File: src/rtl/id_ex_operand_stage_pkg.sv
// Shared types and ALU op codes for the ID/EX operand stage.
// Struct widths follow the default stage parameters.
package riscv_ex_pkg;

    localparam int XLEN  = 32;
    localparam int OP_W  = 4;
    localparam int REG_W = 5;

    localparam logic [OP_W-1:0] ALU_AND   = 4'b0000;
    localparam logic [OP_W-1:0] ALU_OR    = 4'b0001;
    localparam logic [OP_W-1:0] ALU_ADD   = 4'b0010;
    localparam logic [OP_W-1:0] ALU_XOR   = 4'b0011;
    localparam logic [OP_W-1:0] ALU_SLL   = 4'b0100;
    localparam logic [OP_W-1:0] ALU_SRL   = 4'b0101;
    localparam logic [OP_W-1:0] ALU_SUB   = 4'b0110;
    localparam logic [OP_W-1:0] ALU_SLT   = 4'b0111;
    localparam logic [OP_W-1:0] ALU_SLTU  = 4'b1000;
    localparam logic [OP_W-1:0] ALU_BR    = 4'b1001;
    localparam logic [OP_W-1:0] ALU_PASSA = 4'b1010;
    localparam logic [OP_W-1:0] ALU_SRA   = 4'b1100;

    typedef struct packed {
        logic             valid;
        logic [REG_W-1:0] rs1;
        logic [REG_W-1:0] rs2;
        logic [REG_W-1:0] rd;
        logic [XLEN-1:0]  rs1_data;
        logic [XLEN-1:0]  rs2_data;
        logic [XLEN-1:0]  imm;
        logic [XLEN-1:0]  pc;
        logic             a_sel;
        logic             b_sel;
        logic [OP_W-1:0]  op;
        logic             blt;
        logic             bgt;
        logic             bltu;
        logic             bgeu;
        logic             reg_write;
        logic             mem_read;
        logic             mem_write;
    } id_ex_t;

endpackage

File: src/rtl/id_ex_operand_stage_if.sv
// Decode-to-execute handshake bundle: valid/ready plus decoded fields.
// master = ID stage, slave = ID/EX operand stage.
interface id_ex_operand_stage_if #(
    parameter int DATA_WIDTH    = 32,
    parameter int OPCODE_LENGTH = 4,
    parameter int REG_ADDR_W    = 5
);

    logic                     id_valid;
    logic                     id_ready;
    logic [REG_ADDR_W-1:0]    id_rs1;
    logic [REG_ADDR_W-1:0]    id_rs2;
    logic [REG_ADDR_W-1:0]    id_rd;
    logic [DATA_WIDTH-1:0]    id_rs1_data;
    logic [DATA_WIDTH-1:0]    id_rs2_data;
    logic [DATA_WIDTH-1:0]    id_imm;
    logic [DATA_WIDTH-1:0]    id_pc;
    logic                     id_a_sel;
    logic                     id_b_sel;
    logic [OPCODE_LENGTH-1:0] id_operation;
    logic                     id_blt;
    logic                     id_bgt;
    logic                     id_bltu;
    logic                     id_bgeu;
    logic                     id_reg_write;
    logic                     id_mem_read;
    logic                     id_mem_write;

    modport master (
        output id_valid, id_rs1, id_rs2, id_rd,
        output id_rs1_data, id_rs2_data, id_imm, id_pc,
        output id_a_sel, id_b_sel, id_operation,
        output id_blt, id_bgt, id_bltu, id_bgeu,
        output id_reg_write, id_mem_read, id_mem_write,
        input  id_ready
    );

    modport slave (
        input  id_valid, id_rs1, id_rs2, id_rd,
        input  id_rs1_data, id_rs2_data, id_imm, id_pc,
        input  id_a_sel, id_b_sel, id_operation,
        input  id_blt, id_bgt, id_bltu, id_bgeu,
        input  id_reg_write, id_mem_read, id_mem_write,
        output id_ready
    );

endinterface

File: src/rtl/id_ex_operand_stage_fwd.sv
// Per-operand forwarding mux: MEM beats WB beats stored register data.
// x0 is never forwarded.
module fwd_mux
    import riscv_ex_pkg::*;
#(
    parameter int DATA_WIDTH = 32,
    parameter int REG_ADDR_W = 5
) (
    input  logic [REG_ADDR_W-1:0] rs,
    input  logic [DATA_WIDTH-1:0] data,
    input  logic [REG_ADDR_W-1:0] mem_rd,
    input  logic                  mem_reg_write,
    input  logic [DATA_WIDTH-1:0] mem_result,
    input  logic [REG_ADDR_W-1:0] wb_rd,
    input  logic                  wb_reg_write,
    input  logic [DATA_WIDTH-1:0] wb_result,
    output logic [DATA_WIDTH-1:0] value
);

    logic mem_hit;
    logic wb_hit;

    assign mem_hit = mem_reg_write & (mem_rd != '0) & (mem_rd == rs);
    assign wb_hit  = wb_reg_write & (wb_rd != '0) & (wb_rd == rs);

    always_comb begin
        value = data;
        if (mem_hit)
            value = mem_result;
        else if (wb_hit)
            value = wb_result;
    end

endmodule

File: src/rtl/id_ex_operand_stage.sv
// ID/EX register, forwarding and operand select feeding the ALU.
// Optional perf counters enabled by defining ID_EX_PERF_EN.
module id_ex_operand_stage
    import riscv_ex_pkg::*;
#(
    parameter int DATA_WIDTH    = 32,
    parameter int OPCODE_LENGTH = 4,
    parameter int REG_ADDR_W    = 5
) (
    input  logic                     clk,
    input  logic                     rst_n,
    id_ex_operand_stage_if.slave     id,
    input  logic                     ex_ready,
    input  logic                     flush,
    input  logic [REG_ADDR_W-1:0]    mem_rd,
    input  logic [REG_ADDR_W-1:0]    wb_rd,
    input  logic                     mem_reg_write,
    input  logic                     wb_reg_write,
    input  logic [DATA_WIDTH-1:0]    mem_result,
    input  logic [DATA_WIDTH-1:0]    wb_result,
    output logic                     ex_valid,
    output logic [DATA_WIDTH-1:0]    SrcA,
    output logic [DATA_WIDTH-1:0]    SrcB,
    output logic [OPCODE_LENGTH-1:0] Operation,
    output logic                     BLT,
    output logic                     BGT,
    output logic                     BLTU,
    output logic                     BGEU,
    output logic [REG_ADDR_W-1:0]    ex_rd,
    output logic                     ex_reg_write,
    output logic                     ex_mem_read,
    output logic                     ex_mem_write,
    output logic [DATA_WIDTH-1:0]    ex_store_data,
    output logic                     load_use_stall,
    output logic [31:0]              stall_count,
    output logic [31:0]              flush_count
);

    id_ex_t q;
    id_ex_t d;

    logic                  hazard;
    logic                  wb_fix1;
    logic                  wb_fix2;
    logic [DATA_WIDTH-1:0] fwd1;
    logic [DATA_WIDTH-1:0] fwd2;

    assign hazard = q.valid & q.mem_read & (q.rd != '0) & id.id_valid
                  & ((q.rd == id.id_rs1) | (q.rd == id.id_rs2));

    assign load_use_stall = hazard & ex_ready & ~flush;
    assign id.id_ready    = ex_ready & ~hazard;

    assign wb_fix1 = wb_reg_write & (wb_rd != '0) & (wb_rd == q.rs1);
    assign wb_fix2 = wb_reg_write & (wb_rd != '0) & (wb_rd == q.rs2);

    always_comb begin
        d = q;
        if (flush) begin
            d = '0;
        end else if (!ex_ready) begin
            // WB retires while we hold; keep its value once it leaves the pipe
            if (wb_fix1)
                d.rs1_data = wb_result;
            if (wb_fix2)
                d.rs2_data = wb_result;
        end else if (hazard) begin
            d = '0;
        end else if (id.id_valid) begin
            d.valid     = 1'b1;
            d.rs1       = id.id_rs1;
            d.rs2       = id.id_rs2;
            d.rd        = id.id_rd;
            d.rs1_data  = id.id_rs1_data;
            d.rs2_data  = id.id_rs2_data;
            d.imm       = id.id_imm;
            d.pc        = id.id_pc;
            d.a_sel     = id.id_a_sel;
            d.b_sel     = id.id_b_sel;
            d.op        = id.id_operation;
            d.blt       = id.id_blt;
            d.bgt       = id.id_bgt;
            d.bltu      = id.id_bltu;
            d.bgeu      = id.id_bgeu;
            d.reg_write = id.id_reg_write;
            d.mem_read  = id.id_mem_read;
            d.mem_write = id.id_mem_write;
        end else begin
            d = '0;
        end
    end

    always_ff @(posedge clk or negedge rst_n) begin
        if (!rst_n)
            q <= '0;
        else
            q <= d;
    end

    fwd_mux #(
        .DATA_WIDTH (DATA_WIDTH),
        .REG_ADDR_W (REG_ADDR_W)
    ) u_fwd1 (
        .rs            (q.rs1),
        .data          (q.rs1_data),
        .mem_rd        (mem_rd),
        .mem_reg_write (mem_reg_write),
        .mem_result    (mem_result),
        .wb_rd         (wb_rd),
        .wb_reg_write  (wb_reg_write),
        .wb_result     (wb_result),
        .value         (fwd1)
    );

    fwd_mux #(
        .DATA_WIDTH (DATA_WIDTH),
        .REG_ADDR_W (REG_ADDR_W)
    ) u_fwd2 (
        .rs            (q.rs2),
        .data          (q.rs2_data),
        .mem_rd        (mem_rd),
        .mem_reg_write (mem_reg_write),
        .mem_result    (mem_result),
        .wb_rd         (wb_rd),
        .wb_reg_write  (wb_reg_write),
        .wb_result     (wb_result),
        .value         (fwd2)
    );

    // Bubbles present AND of zeros so the ALU result is 0
    assign ex_valid      = q.valid;
    assign SrcA          = !q.valid ? '0 : (q.a_sel ? q.pc : fwd1);
    assign SrcB          = !q.valid ? '0 : (q.b_sel ? q.imm : fwd2);
    assign Operation     = q.valid ? q.op : ALU_AND;
    assign BLT           = q.valid & q.blt;
    assign BGT           = q.valid & q.bgt;
    assign BLTU          = q.valid & q.bltu;
    assign BGEU          = q.valid & q.bgeu;
    assign ex_rd         = q.rd;
    assign ex_reg_write  = q.valid & q.reg_write;
    assign ex_mem_read   = q.valid & q.mem_read;
    assign ex_mem_write  = q.valid & q.mem_write;
    assign ex_store_data = fwd2;

`ifdef ID_EX_PERF_EN
    logic [31:0] stall_q;
    logic [31:0] flush_q;

    always_ff @(posedge clk or negedge rst_n) begin
        if (!rst_n) begin
            stall_q <= '0;
            flush_q <= '0;
        end else begin
            if (load_use_stall)
                stall_q <= stall_q + 32'd1;
            if (flush & q.valid)
                flush_q <= flush_q + 32'd1;
        end
    end

    assign stall_count = stall_q;
    assign flush_count = flush_q;
`else
    assign stall_count = '0;
    assign flush_count = '0;
`endif

endmodule
File: src/flat_wrapper.sv
// flat-port wrapper written by rule: the top's interface ports become plain ports
module id_ex_operand_stage_flat import riscv_ex_pkg::*;
#(
    parameter int DATA_WIDTH    = 32,
    parameter int OPCODE_LENGTH = 4,
    parameter int REG_ADDR_W    = 5
)
  (clk, rst_n, ex_ready, flush, mem_rd, wb_rd, mem_reg_write, wb_reg_write, mem_result, wb_result, ex_valid, SrcA, SrcB, Operation, BLT, BGT, BLTU, BGEU, ex_rd, ex_reg_write, ex_mem_read, ex_mem_write, ex_store_data, load_use_stall, stall_count, flush_count, id_id_valid, id_id_rs1, id_id_rs2, id_id_rd, id_id_rs1_data, id_id_rs2_data, id_id_imm, id_id_pc, id_id_a_sel, id_id_b_sel, id_id_operation, id_id_blt, id_id_bgt, id_id_bltu, id_id_bgeu, id_id_reg_write, id_id_mem_read, id_id_mem_write, id_id_ready);
  id_ex_operand_stage_if #(.DATA_WIDTH(DATA_WIDTH), .OPCODE_LENGTH(OPCODE_LENGTH), .REG_ADDR_W(REG_ADDR_W)) id_i ();
  input  logic clk;
  input  logic rst_n;
  input  logic ex_ready;
  input  logic flush;
  input  logic [REG_ADDR_W-1:0] mem_rd;
  input  logic [REG_ADDR_W-1:0] wb_rd;
  input  logic mem_reg_write;
  input  logic wb_reg_write;
  input  logic [DATA_WIDTH-1:0] mem_result;
  input  logic [DATA_WIDTH-1:0] wb_result;
  output logic ex_valid;
  output logic [DATA_WIDTH-1:0] SrcA;
  output logic [DATA_WIDTH-1:0] SrcB;
  output logic [OPCODE_LENGTH-1:0] Operation;
  output logic BLT;
  output logic BGT;
  output logic BLTU;
  output logic BGEU;
  output logic [REG_ADDR_W-1:0] ex_rd;
  output logic ex_reg_write;
  output logic ex_mem_read;
  output logic ex_mem_write;
  output logic [DATA_WIDTH-1:0] ex_store_data;
  output logic load_use_stall;
  output logic [31:0] stall_count;
  output logic [31:0] flush_count;
  input wire logic [$bits(id_i.id_valid)-1:0] id_id_valid;
  input wire logic [$bits(id_i.id_rs1)-1:0] id_id_rs1;
  input wire logic [$bits(id_i.id_rs2)-1:0] id_id_rs2;
  input wire logic [$bits(id_i.id_rd)-1:0] id_id_rd;
  input wire logic [$bits(id_i.id_rs1_data)-1:0] id_id_rs1_data;
  input wire logic [$bits(id_i.id_rs2_data)-1:0] id_id_rs2_data;
  input wire logic [$bits(id_i.id_imm)-1:0] id_id_imm;
  input wire logic [$bits(id_i.id_pc)-1:0] id_id_pc;
  input wire logic [$bits(id_i.id_a_sel)-1:0] id_id_a_sel;
  input wire logic [$bits(id_i.id_b_sel)-1:0] id_id_b_sel;
  input wire logic [$bits(id_i.id_operation)-1:0] id_id_operation;
  input wire logic [$bits(id_i.id_blt)-1:0] id_id_blt;
  input wire logic [$bits(id_i.id_bgt)-1:0] id_id_bgt;
  input wire logic [$bits(id_i.id_bltu)-1:0] id_id_bltu;
  input wire logic [$bits(id_i.id_bgeu)-1:0] id_id_bgeu;
  input wire logic [$bits(id_i.id_reg_write)-1:0] id_id_reg_write;
  input wire logic [$bits(id_i.id_mem_read)-1:0] id_id_mem_read;
  input wire logic [$bits(id_i.id_mem_write)-1:0] id_id_mem_write;
  output wire logic [$bits(id_i.id_ready)-1:0] id_id_ready;
  assign id_i.id_valid = id_id_valid;
  assign id_i.id_rs1 = id_id_rs1;
  assign id_i.id_rs2 = id_id_rs2;
  assign id_i.id_rd = id_id_rd;
  assign id_i.id_rs1_data = id_id_rs1_data;
  assign id_i.id_rs2_data = id_id_rs2_data;
  assign id_i.id_imm = id_id_imm;
  assign id_i.id_pc = id_id_pc;
  assign id_i.id_a_sel = id_id_a_sel;
  assign id_i.id_b_sel = id_id_b_sel;
  assign id_i.id_operation = id_id_operation;
  assign id_i.id_blt = id_id_blt;
  assign id_i.id_bgt = id_id_bgt;
  assign id_i.id_bltu = id_id_bltu;
  assign id_i.id_bgeu = id_id_bgeu;
  assign id_i.id_reg_write = id_id_reg_write;
  assign id_i.id_mem_read = id_id_mem_read;
  assign id_i.id_mem_write = id_id_mem_write;
  assign id_id_ready = id_i.id_ready;
  id_ex_operand_stage #(.DATA_WIDTH(DATA_WIDTH), .OPCODE_LENGTH(OPCODE_LENGTH), .REG_ADDR_W(REG_ADDR_W)) u_core (.clk(clk), .rst_n(rst_n), .id(id_i), .ex_ready(ex_ready), .flush(flush), .mem_rd(mem_rd), .wb_rd(wb_rd), .mem_reg_write(mem_reg_write), .wb_reg_write(wb_reg_write), .mem_result(mem_result), .wb_result(wb_result), .ex_valid(ex_valid), .SrcA(SrcA), .SrcB(SrcB), .Operation(Operation), .BLT(BLT), .BGT(BGT), .BLTU(BLTU), .BGEU(BGEU), .ex_rd(ex_rd), .ex_reg_write(ex_reg_write), .ex_mem_read(ex_mem_read), .ex_mem_write(ex_mem_write), .ex_store_data(ex_store_data), .load_use_stall(load_use_stall), .stall_count(stall_count), .flush_count(flush_count));
endmodule
File: config.mk
export PLATFORM = ihp-sg13g2
export DESIGN_NAME = id_ex_operand_stage_flat
export DESIGN_NICKNAME = d
export VERILOG_FILES = /design/src/rtl/id_ex_operand_stage_pkg.sv /design/src/rtl/id_ex_operand_stage_if.sv /design/src/rtl/id_ex_operand_stage_fwd.sv /design/src/rtl/id_ex_operand_stage.sv /design/src/flat_wrapper.sv
export SDC_FILE = /design/constraint.sdc
export NUM_CORES = 1
export LEC_CHECK = 0
export ABC_AREA = 1
export BUFFER_PORTS_ARGS = -buffer_cell sg13g2_buf_4
export CAP_MARGIN = 20
export CORE_UTILIZATION = 52
export CTS_CLUSTER_SIZE = 7
export DETAILED_ROUTE_END_ITERATION = 8
export PLACE_DENSITY = 0.81
export SETUP_SLACK_MARGIN = 0.1
export SLEW_MARGIN = 40
export SYNTH_ARGS = -nofsm -noshare
export SYNTH_HDL_FRONTEND = slang
export SYNTH_SLANG_ARGS = --single-unit
File: constraint.sdc
create_clock -name clk -period 1.79 [get_ports clk]
set_input_delay 0.358 -clock clk [delete_from_list [all_inputs] [get_ports clk]]
set_output_delay 0.358 -clock clk [all_outputs]
set_load 0.01 [all_outputs]
==> results of run 1 <==
## metrics by stage
step	instance area, µm²	power, W
floorplan	18400	0.00544
global placement	24400	0.00604
detailed placement	24400	0.00607
CTS	27400	0.00998
global route	29700	0.0106
finish	29700	0.0104
## registers in the layout, summed over array words and instances, names as in the netlist
signal           count
u_core.ex_rd         5
u_core.ex_valid      1
u_core.q           151
## cell families after synthesis
| family | count (synthesis) | synth area share (%) |
|---|---|---|
| and+or+nand+nor | 566 | 25.0 |
| xor gates and xnor gates | 30 | 2.42 |
| buffers and inverters | 365 | 14.7 |
| other | 1 | 0.0404 |
| AOI/OAI and AO/OA | 297 | 15.0 |
| DFF | 157 | 42.8 |
## synthesized netlist by cell type (15+ instances only)
master    count  area [µm²]
a21oi_1      79         717
and2_1       32         290
buf_1       118         856
buf_2        16         145
buf_4        16         232
dfrbpq_1    157        7690
inv_1       201        1090
nand2_1     285        2070
nand2b_1     24         218
nand3_1     138        1250
nor2_1       72         523
o21ai_1     218        1980
xnor2_1      15         218
xor2_1       15         218
## worst paths after layout
path                                from             to  slack (ps)  cells past startpoint
min in group asynchronous          rst_n   u_core.q[80]         340                      2
setup reg to reg           u_core.q[153]  u_core.q[134]        -480                     23
max in group asynchronous          rst_n   u_core.q[47]         990                      3
hold reg to reg              u_core.q[9]    u_core.q[9]         290                      2
setup / recovery           u_core.q[153]  u_core.q[134]        -480                     23
hold / removal             id_id_imm[19]   u_core.q[64]         150                      3
## final cells by class
type                    instances  area (µm²)
repair buffers                802       10500
multi-input cells             893        8390
flip-flops and latches        157        7710
fillers                       855        3900
clock buffers                  49        1500
inverters                     202        1170
tie cells                      64         464
clock inverters                 3        16.3
## layer usage
metal,track usage [%],wire length [µm],up-vias
Metal5,0.115,1210,-
Metal1,-,-,5987
Metal4,2.78,14700,114
Metal3,25.5,31500,1649
Metal2,40.8,34400,6826
## worst max-delay path: stages, from the launching register on
cell,delay [ps]
dfrbpq_2,200
xnor2_1,110
nand3_1,140
nor2b_2,100
nand2_2,80
buf_8,110
buf_4,90
buf_8,80
o21ai_1,120
buf_1,100
buf_1,70
buf_2,80
buf_2,70
buf_2,70
buf_1,70
buf_2,70
buf_1,70
buf_1,80
buf_1,90
buf_2,90
buf_2,70
buf_2,70
nand2_2,40
o21ai_1,60
## power groups by stage
stage               logic (W)  registers (W)  clock network [W]
floorplan            0.000448        0.00499                  0
global placement      0.00105        0.00500                  0
detailed placement    0.00107        0.00500                  0
CTS                   0.00116        0.00497            0.00385
global route          0.00150        0.00498            0.00408
finish                0.00144        0.00498            0.00395
## repair_timing
item	in CTS	in global routing
setup buffers	98	90
gates resized for setup	141	265
pin swaps	47	88
setup endpoints to repair	97	154
==> metrics, run 1 <==
PwrDens 349 nW/µm²; CTS buffer count 49; Clock Sinks 157; failing checks max-fanout violations, negative setup slack; max-fanout violation count 1; GRT Overall Usage 16.8%; Startpoint Class flip-flop; part of the Yosys area used for sequential elements 42.8%; Clk Latency, worst-skew pair 380 ps; first-pass GRT wire length 91.6 mm; Tightest Pin Transition 297 ps; CTS Buffer Depth 3; logic gate share of total power 13.9%; commonest non-fill, non-tap cells in the layout buf_4 (313), buf_1 (313), o21ai_1 (218); total vias in the final route 14600; power share of the sequential group 48.0%; vias in the first global route 11900; DRC violations left 0; Pins Over Slew Limit 0; worst vdd ir 0.00644 V; CTS Root Cell buf_8; largest net degree at the start of global routing 17; final setup margin -484 ps; number of routed nets with antenna violations 0; Yosys reg bits 157; P&R area growth vs syn 65.4%; Internal 0.00826 W; Post-Syn Area 18000 µm²; DR iter-0 viols 1900; I/O pin cnt 416; Psw 0.00212 W; row count 48; pre-CTS setup slack -156 ps; final wirelength 81.8 mm; Yosys cell types 23; Ys Warns 1; RSZ-0062 raised after global routing true; Vias/cell 6.72; Tapcells 0; global route overflow 0; initial antenna violation count 0; core footprint 33600 µm²; cts hold-fix bufs 0; TritonCTS clock tree built; f_max 440 MHz; Clock transition at path regs 30 ps; routed wire length per instance 37.7 µm; synthesized area per cell 12.7 µm²; Slew headroom 88.2%; H-Tree Depth 5; fraction of power spent switching nets 20.4%; Die Ht 221 µm; MaxCap Viol Count 0; Final Hold Fails 0; # placed instances 1930; kind of critical path flip-flop to flip-flop; 1st-pass router iterations 5; Critical Path Fanout Max 5; Critical Path End Type flip-flop; Tmin final 2270 ps; final-report setup violation count 105; Final Skew 7.03 ps; HP Class input port to flip-flop; diodes inserted 0; Clock Power Share 38.1%; Sum Neg Setup Slack -34740 ps; fin cells 2170; Starting Density 53.5%; crit share post-route 127%; area of the die 48800 µm²; Nets 2406; WP data arrival 2510 ps; WHS 152 ps; RePlAce Congestion 0.612; final core occ 88.4%; Die Width 221 µm; outcome complete, but fails checks; Lkg Pwr 629 nW; Post-Syn Instances 1416; port buffer count 351; CP Data Required Time 2020 ps; top_reg_cell synth dfrbpq_1; Detail Placement HPWL 49.2 mm; share of layout cells above drive strength 1 35.3%
No activity file was read; power rests on OpenSTA's default activity.
==> run 2, diff against run 1 <==
==> constraint.sdc (replaced) <==
create_clock -name clk -period 1.79 [get_ports clk]
set_input_delay 0.358 -clock clk [delete_from_list [all_inputs] [get_ports clk]]
set_output_delay 0.358 -clock clk [all_outputs]
set_load 0.1 [all_outputs]
==> run 2 against run 1 <==
Effect of this change: the flow still finishes with violations (max-fanout violations, negative setup slack); critical path type is now flip-flop to output port; final area up 2.3%; maximum frequency about the same; clock skew up 1.7 ps; total power up 5.6%; critical path depth down 11; worst setup slack better by 1.9 ps; highest routed layer unchanged; clock power about the same; non-clock buffer count down 36; clock-buffer cell count up 1; sequential share of layout area down 0.57 points; register-to-register slack better by 80 ps; core utilization up 2.0 points.
==> metrics, run 2 (synthesis results as in run 1) <==
final-report setup violation count 99 (was 105); RSZ-0062 raised after global routing true (unchanged); commonest non-fill, non-tap cells in the layout buf_1 (313), buf_4 (269), o21ai_1 (218) (was buf_4 (313), buf_1 (313), o21ai_1 (218)); Hold Path Cell Cnt 3 (unchanged); r2r worst-path depth 22 (was 23); share of layout cells above drive strength 1 34.0% (was 35.3%); Clock Sinks 157 (unchanged); Pins Over Slew Limit 0 (unchanged); max reg flops 151 (unchanged); Vias/cell 6.35 (was 6.72); Tightest Pin Transition 275 ps (was 297 ps); DRC violations left 0 (unchanged); final core occ 90.4% (was 88.4%); Slew headroom 89.0% (was 88.2%); MaxCap Viol Count 0 (unchanged); core footprint 33600 µm² (unchanged); Clk Latency, worst-skew pair 370 ps (was 380 ps); leading cell type in the layout, fill and taps excluded buf_1; Critical Path End Type output port (was flip-flop); vias in the first global route 11900 (about the same); Detail Placement HPWL 48.6 mm (was 49.2 mm); Sum Neg Setup Slack -34230 ps (was -34740 ps); Nets 2370 (was 2406); worst r2r src u_core.q[149] (was u_core.q[153]); area of the die 48800 µm² (unchanged); DR iter-0 viols 1224 (was 1900); I/O pin cnt 416 (unchanged); failing checks max-fanout violations, negative setup slack (unchanged); Tapcells 0 (unchanged); Hold Path End u_core.q[100] (was u_core.q[64]); Final Skew 8.76 ps (was 7.03 ps); cts hold-fix bufs 0 (unchanged); kind of critical path flip-flop to output port (was flip-flop to flip-flop); HP Class input port to flip-flop (unchanged); diodes inserted 0 (unchanged); PwrDens 360 nW/µm² (was 349 nW/µm²); Die Width 221 µm (unchanged); Critical Path Fanout Max 8 (was 5); final wirelength 75.2 mm (was 81.8 mm); WP data arrival 1910 ps (was 2510 ps); Tmin final 2270 ps (about the same); final setup margin -482 ps (was -484 ps); RePlAce Congestion 0.588 (was 0.612); initial antenna violation count 0 (unchanged); HP Start id_id_rs2_data[23] (was id_id_imm[19]); CTS buffer count 49 (unchanged); worst vdd ir 0.00863 V (was 0.00644 V); Top reg by flops u_core.q (unchanged); number of routed nets with antenna violations 0 (unchanged); total vias in the final route 13600 (was 14600); port buffer count 351 (unchanged); max-fanout violation count 1 (unchanged); Die Ht 221 µm (unchanged); CTS Root Cell buf_8 (unchanged); global route overflow 0 (unchanged); Lkg Pwr 609 nW (was 629 nW); multi-input logic area 8380 µm² (was 8390 µm²); GRT Overall Usage 16.9% (was 16.8%); crit share post-route 127% (about the same); Final Hold Fails 0 (unchanged); CP Data Required Time 1430 ps (was 2020 ps); first-pass GRT wire length 92.5 mm (was 91.6 mm); worst r2r dst u_core.q[97] (was u_core.q[134]); H-Tree Depth 5 (unchanged); Starting Density 53.5% (unchanged); 1st-pass router iterations 5 (unchanged); Fill cells 850 (was 855); outcome complete, but fails checks (unchanged); TritonCTS clock tree built (unchanged); CTS Buffer Depth 3 (unchanged); P&R area growth vs syn 69.2% (was 65.4%); r2r setup slk -400 ps (was -480 ps); Startpoint Class flip-flop (unchanged); Reg area 7720 µm² (was 7710 µm²); Clock transition at path regs 30 ps (about the same); row count 48 (unchanged); f_max 440 MHz (about the same); routed wire length per instance 35.2 µm (was 37.7 µm); largest net degree at the start of global routing 17 (unchanged)
run 2: layer usage:
layer / vias up / wire length (µm) / global-route usage [%]
Metal1: 5906 / - / -
Metal2: 6385 / 33600 / 42.5
Metal3: 1228 / 30600 / 26.0
Metal4: 34 / 10800 / 1.10
Metal5: - / 273 / 0
run 2: final cells by class:
type | count | area share [%]
clock buffer | 50 | 4.97
clock inverter | 3 | 0.0537
inverter | 202 | 4.24
multi-input combinational | 893 | 27.6
sequential | 157 | 25.4
tie | 64 | 1.53
timing repair buffer | 766 | 36.2
run 2: power breakdown:
part	switching (W)	total, W	internal [W]
sequential	0.0000601	0.00498	0.00492
combinational	0.00124	0.00202	0.000778
clock	0.00129	0.00395	0.00266
run 2: worst max path at each step:
stage / start / endpoint / slack (ps) / cells past startpoint
floorplan: u_core.ex_valid / load_use_stall / -80 / 7
global placement: wb_rd[0] / SrcA[19] / -130 / 12
detailed placement: wb_rd[0] / SrcA[28] / -150 / 11
CTS: u_core.q[152] / SrcA[28] / -240 / 10
global route: u_core.q[151] / SrcA[30] / -550 / 12
finish: u_core.q[151] / SrcA[29] / -480 / 12
run 2: through the flow:
step / instance area [µm²] / hold WS, ps / setup WS [ps] / total power, W / instances
3_5_place_dp: 25100 / 281 / -147 / 0.00661 / 1963
3_3_place_gp: 25100 / 278 / -127 / 0.00659 / 1963
2_1_floorplan: 18900 / 268 / -75.5 / 0.00597 / 1479
6_report: 30400 / 159 / -482 / 0.0110 / 2135
4_1_cts: 28800 / 139 / -237 / 0.0106 / 2079
5_1_grt: 30400 / 136 / -546 / 0.0111 / 2135
run 2: worst max-delay path, stage by stage, from the launching register on:
cell and delay [ps]:
dfrbpq_2 200, xor2_1 130, nor2_1 120, nor2b_2 180
nand2_2 130, buf_8 130, buf_2 90, buf_8 70
nand2_2 30, nand3_1 130, nand2_2 70, a21oi_2 100
buf_8 130
run 2: what timing repair did:
action,in CTS,in global routing
setup endpoints to repair,97,165
cloned,0,0
setup buffers,63,56
gates resized for setup,250,122
hold endpoints to repair,0,0
pin swaps,34,72
==> run 3, diff against run 2 <==
==> constraint.sdc (replaced) <==
create_clock -name clk -period 1.79 [get_ports clk]
set_input_delay 0.2685 -clock clk [delete_from_list [all_inputs] [get_ports clk]]
set_output_delay 0.2685 -clock clk [all_outputs]
set_load 0.1 [all_outputs]
==> run 3 against run 2 <==
Effect of this change: the run still ends with max-fanout violations, negative setup slack unresolved; clock skew increased by 4.5 ps; final cell count decreased by 0.23%; first-iteration DRC count increased by 44%; global-route usage increased by 0.91 points; combinational power about the same; largest cell class unchanged; wire length increased by 6.2%; die area unchanged; core utilization decreased by 0.55 points; flip-flop and latch count unchanged; total power increased by 0.89%.
==> metrics, run 3 (synthesis results as in run 1) <==
outcome complete, but fails checks (unchanged); failing checks max-fanout violations, negative setup slack (unchanged); leading cell type in the layout, fill and taps excluded buf_1 (unchanged); kind of critical path flip-flop to flip-flop (was flip-flop to output port); Pwr Total 0.0111 W (was 0.0110 W); WHS 60.9 ps (was 159 ps); Startpoint Class flip-flop (unchanged); H-Tree Depth 5 (unchanged); total vias in the final route 14000 (was 13600); Nets 2365 (was 2370); logic gate share of total power 18.6% (was 18.5%); HP Class input port to flip-flop (unchanged); RePlAce Congestion 0.590 (was 0.588); area of the die 48800 µm² (unchanged); Internal 0.00836 W (about the same); CP Launch Point u_core.q[147] (was u_core.q[151]); share of layout cells above drive strength 1 34.7% (was 34.0%); worst r2r src u_core.q[147] (was u_core.q[149]); Finished Cell Area 30200 µm² (was 30400 µm²); Final Skew 13.3 ps (was 8.76 ps); Clock Sinks 157 (unchanged); WP data arrival 2420 ps (was 1910 ps); DRC violations left 0 (unchanged); Clk Latency, worst-skew pair 380 ps (was 370 ps); number of routed nets with antenna violations 0 (unchanged); routed wire length per instance 37.5 µm (was 35.2 µm); P&R area growth vs syn 68.1% (was 69.2%); Top reg by flops u_core.q (unchanged); PwrDens 366 nW/µm² (was 360 nW/µm²); CTS Buffer Depth 3 (unchanged); Die Ht 221 µm (unchanged); max-fanout violation count 1 (unchanged); core footprint 33600 µm² (unchanged); Vias/cell 6.57 (was 6.35); global route overflow 0 (unchanged); CP Data Required Time 2030 ps (was 1430 ps); MaxCap Viol Count 0 (unchanged); max reg flops 151 (unchanged); final wirelength 79.9 mm (was 75.2 mm); final-report setup violation count 104 (was 99); port buffer count 351 (unchanged); Pins Over Slew Limit 0 (unchanged); Critical Path Fanout Max 7 (was 8); Tightest Pin Transition 319 ps (was 275 ps); Tmin final 2180 ps (was 2270 ps); crit share post-route 122% (was 127%); Final Hold Fails 0 (unchanged); fraction of power spent switching nets 24.3% (was 23.7%); I/O pin cnt 416 (unchanged); row count 48 (unchanged); Psw 0.00269 W (was 0.00259 W); RSZ-0062 raised after global routing true (unchanged); largest net degree at the start of global routing 17 (unchanged); DR iter-0 viols 1764 (was 1224); Sum Neg Setup Slack -27250 ps (was -34230 ps); dpl cell area 24000 µm² (was 25100 µm²); Starting Density 53.5% (unchanged); first-pass GRT wire length 96.7 mm (was 92.5 mm); CTS Root Cell buf_8 (unchanged); diodes inserted 0 (unchanged); Tapcells 0 (unchanged); HP Start id_id_rs2_data[29] (was id_id_rs2_data[23]); final setup margin -390 ps (was -482 ps); GRT Overall Usage 17.9% (was 16.9%); f_max 459 MHz (was 440 MHz); 1st-pass router iterations 5 (unchanged); initial antenna violation count 0 (unchanged); CTS buffer count 49 (unchanged); vias in the first global route 12500 (was 11900); Lkg Pwr 615 nW (was 609 nW); Detail Placement HPWL 46.8 mm (was 48.6 mm); power share of the sequential group 45.1% (was 45.5%); Die Width 221 µm (unchanged); final core occ 89.9% (was 90.4%); Slew headroom 87.3% (was 89.0%); TritonCTS clock tree built (unchanged); Clock Power Share 36.3% (was 36.1%); Critical Path End Type flip-flop (was output port); Clock transition at path regs 30 ps (about the same); worst vdd ir 0.00728 V (was 0.00863 V); commonest non-fill, non-tap cells in the layout buf_1 (306), buf_4 (261), o21ai_1 (218) (was buf_1 (313), buf_4 (269), o21ai_1 (218))
==> run 3: changes by cell type in the layout (fill, tap and decap cells not counted), sizes merged <==
| cell | before | now |
|---|---|---|
| buf | 816 | 811 |
==> run 3: area by class of cell <==
type | instances | area (µm²)
flip-flops and latches | 157 | 7720
inverters | 202 | 1280
repair buffers | 761 | 10800
clock inverters | 3 | 16.3
tie cells | 64 | 464
multi-input cells | 893 | 8420
fillers | 872 | 3400
clock buffers | 50 | 1510
==> run 3: per-layer routing <==
metal | global-route usage (%) | vias to the layer above | wire (µm)
Metal1 | - | 5888 | -
Metal2 | 43.9 | 6616 | 34800
Metal3 | 26.6 | 1434 | 31600
Metal4 | 2.97 | 56 | 13000
Metal5 | 0 | - | 465
==> run 3: timing repair <==
action,CTS,global route
setup buffers,140,78
hold buffers,0,0
endpoints found under the setup margin,99,161
pin swaps,46,84
resized for setup,309,126
==> run 3: critical path, stage by stage, from the launching register on <==
cell and delay (ps):
dfrbpq_2 210, xnor2_1 130, nand3_1 120, nor2b_2 80
buf_8 110, buf_2 80, buf_8 80, nand3_1 90
buf_1 90, buf_1 70, buf_1 70, buf_1 80
buf_1 90, buf_1 90, buf_1 70, buf_1 70
buf_1 70, buf_1 80, buf_1 70, buf_1 80
and2_1 100, o21ai_1 100
==> run 3: final timing paths <==
path	end	slack, ps	cells past startpoint
min in group asynchronous	u_core.q[10]	270	2
worst min register to register	u_core.q[0]	290	2
max in group asynchronous	u_core.q[107]	1020	3
worst max-delay path	u_core.q[100]	-390	21
worst max register to register	u_core.q[100]	-390	21
worst min-delay path	u_core.q[106]	60	3
==> run 3: power groups by stage <==
stage	combinational (W)	sequential, W	clock (W)
floorplan	0.000972	0.00499	0
global placement	0.00154	0.00500	0
detailed placement	0.00156	0.00500	0
CTS	0.00180	0.00497	0.00387
global route	0.00212	0.00498	0.00413
finish	0.00205	0.00498	0.00402
==> run 3: through the flow <==
step                std cells  setup WS [ps]
finish                   2130           -390
global route             2130           -461
CTS                      2052           -176
detailed placement       1859          -53.6
global placement         1859          -10.1
floorplan                1479           14.0
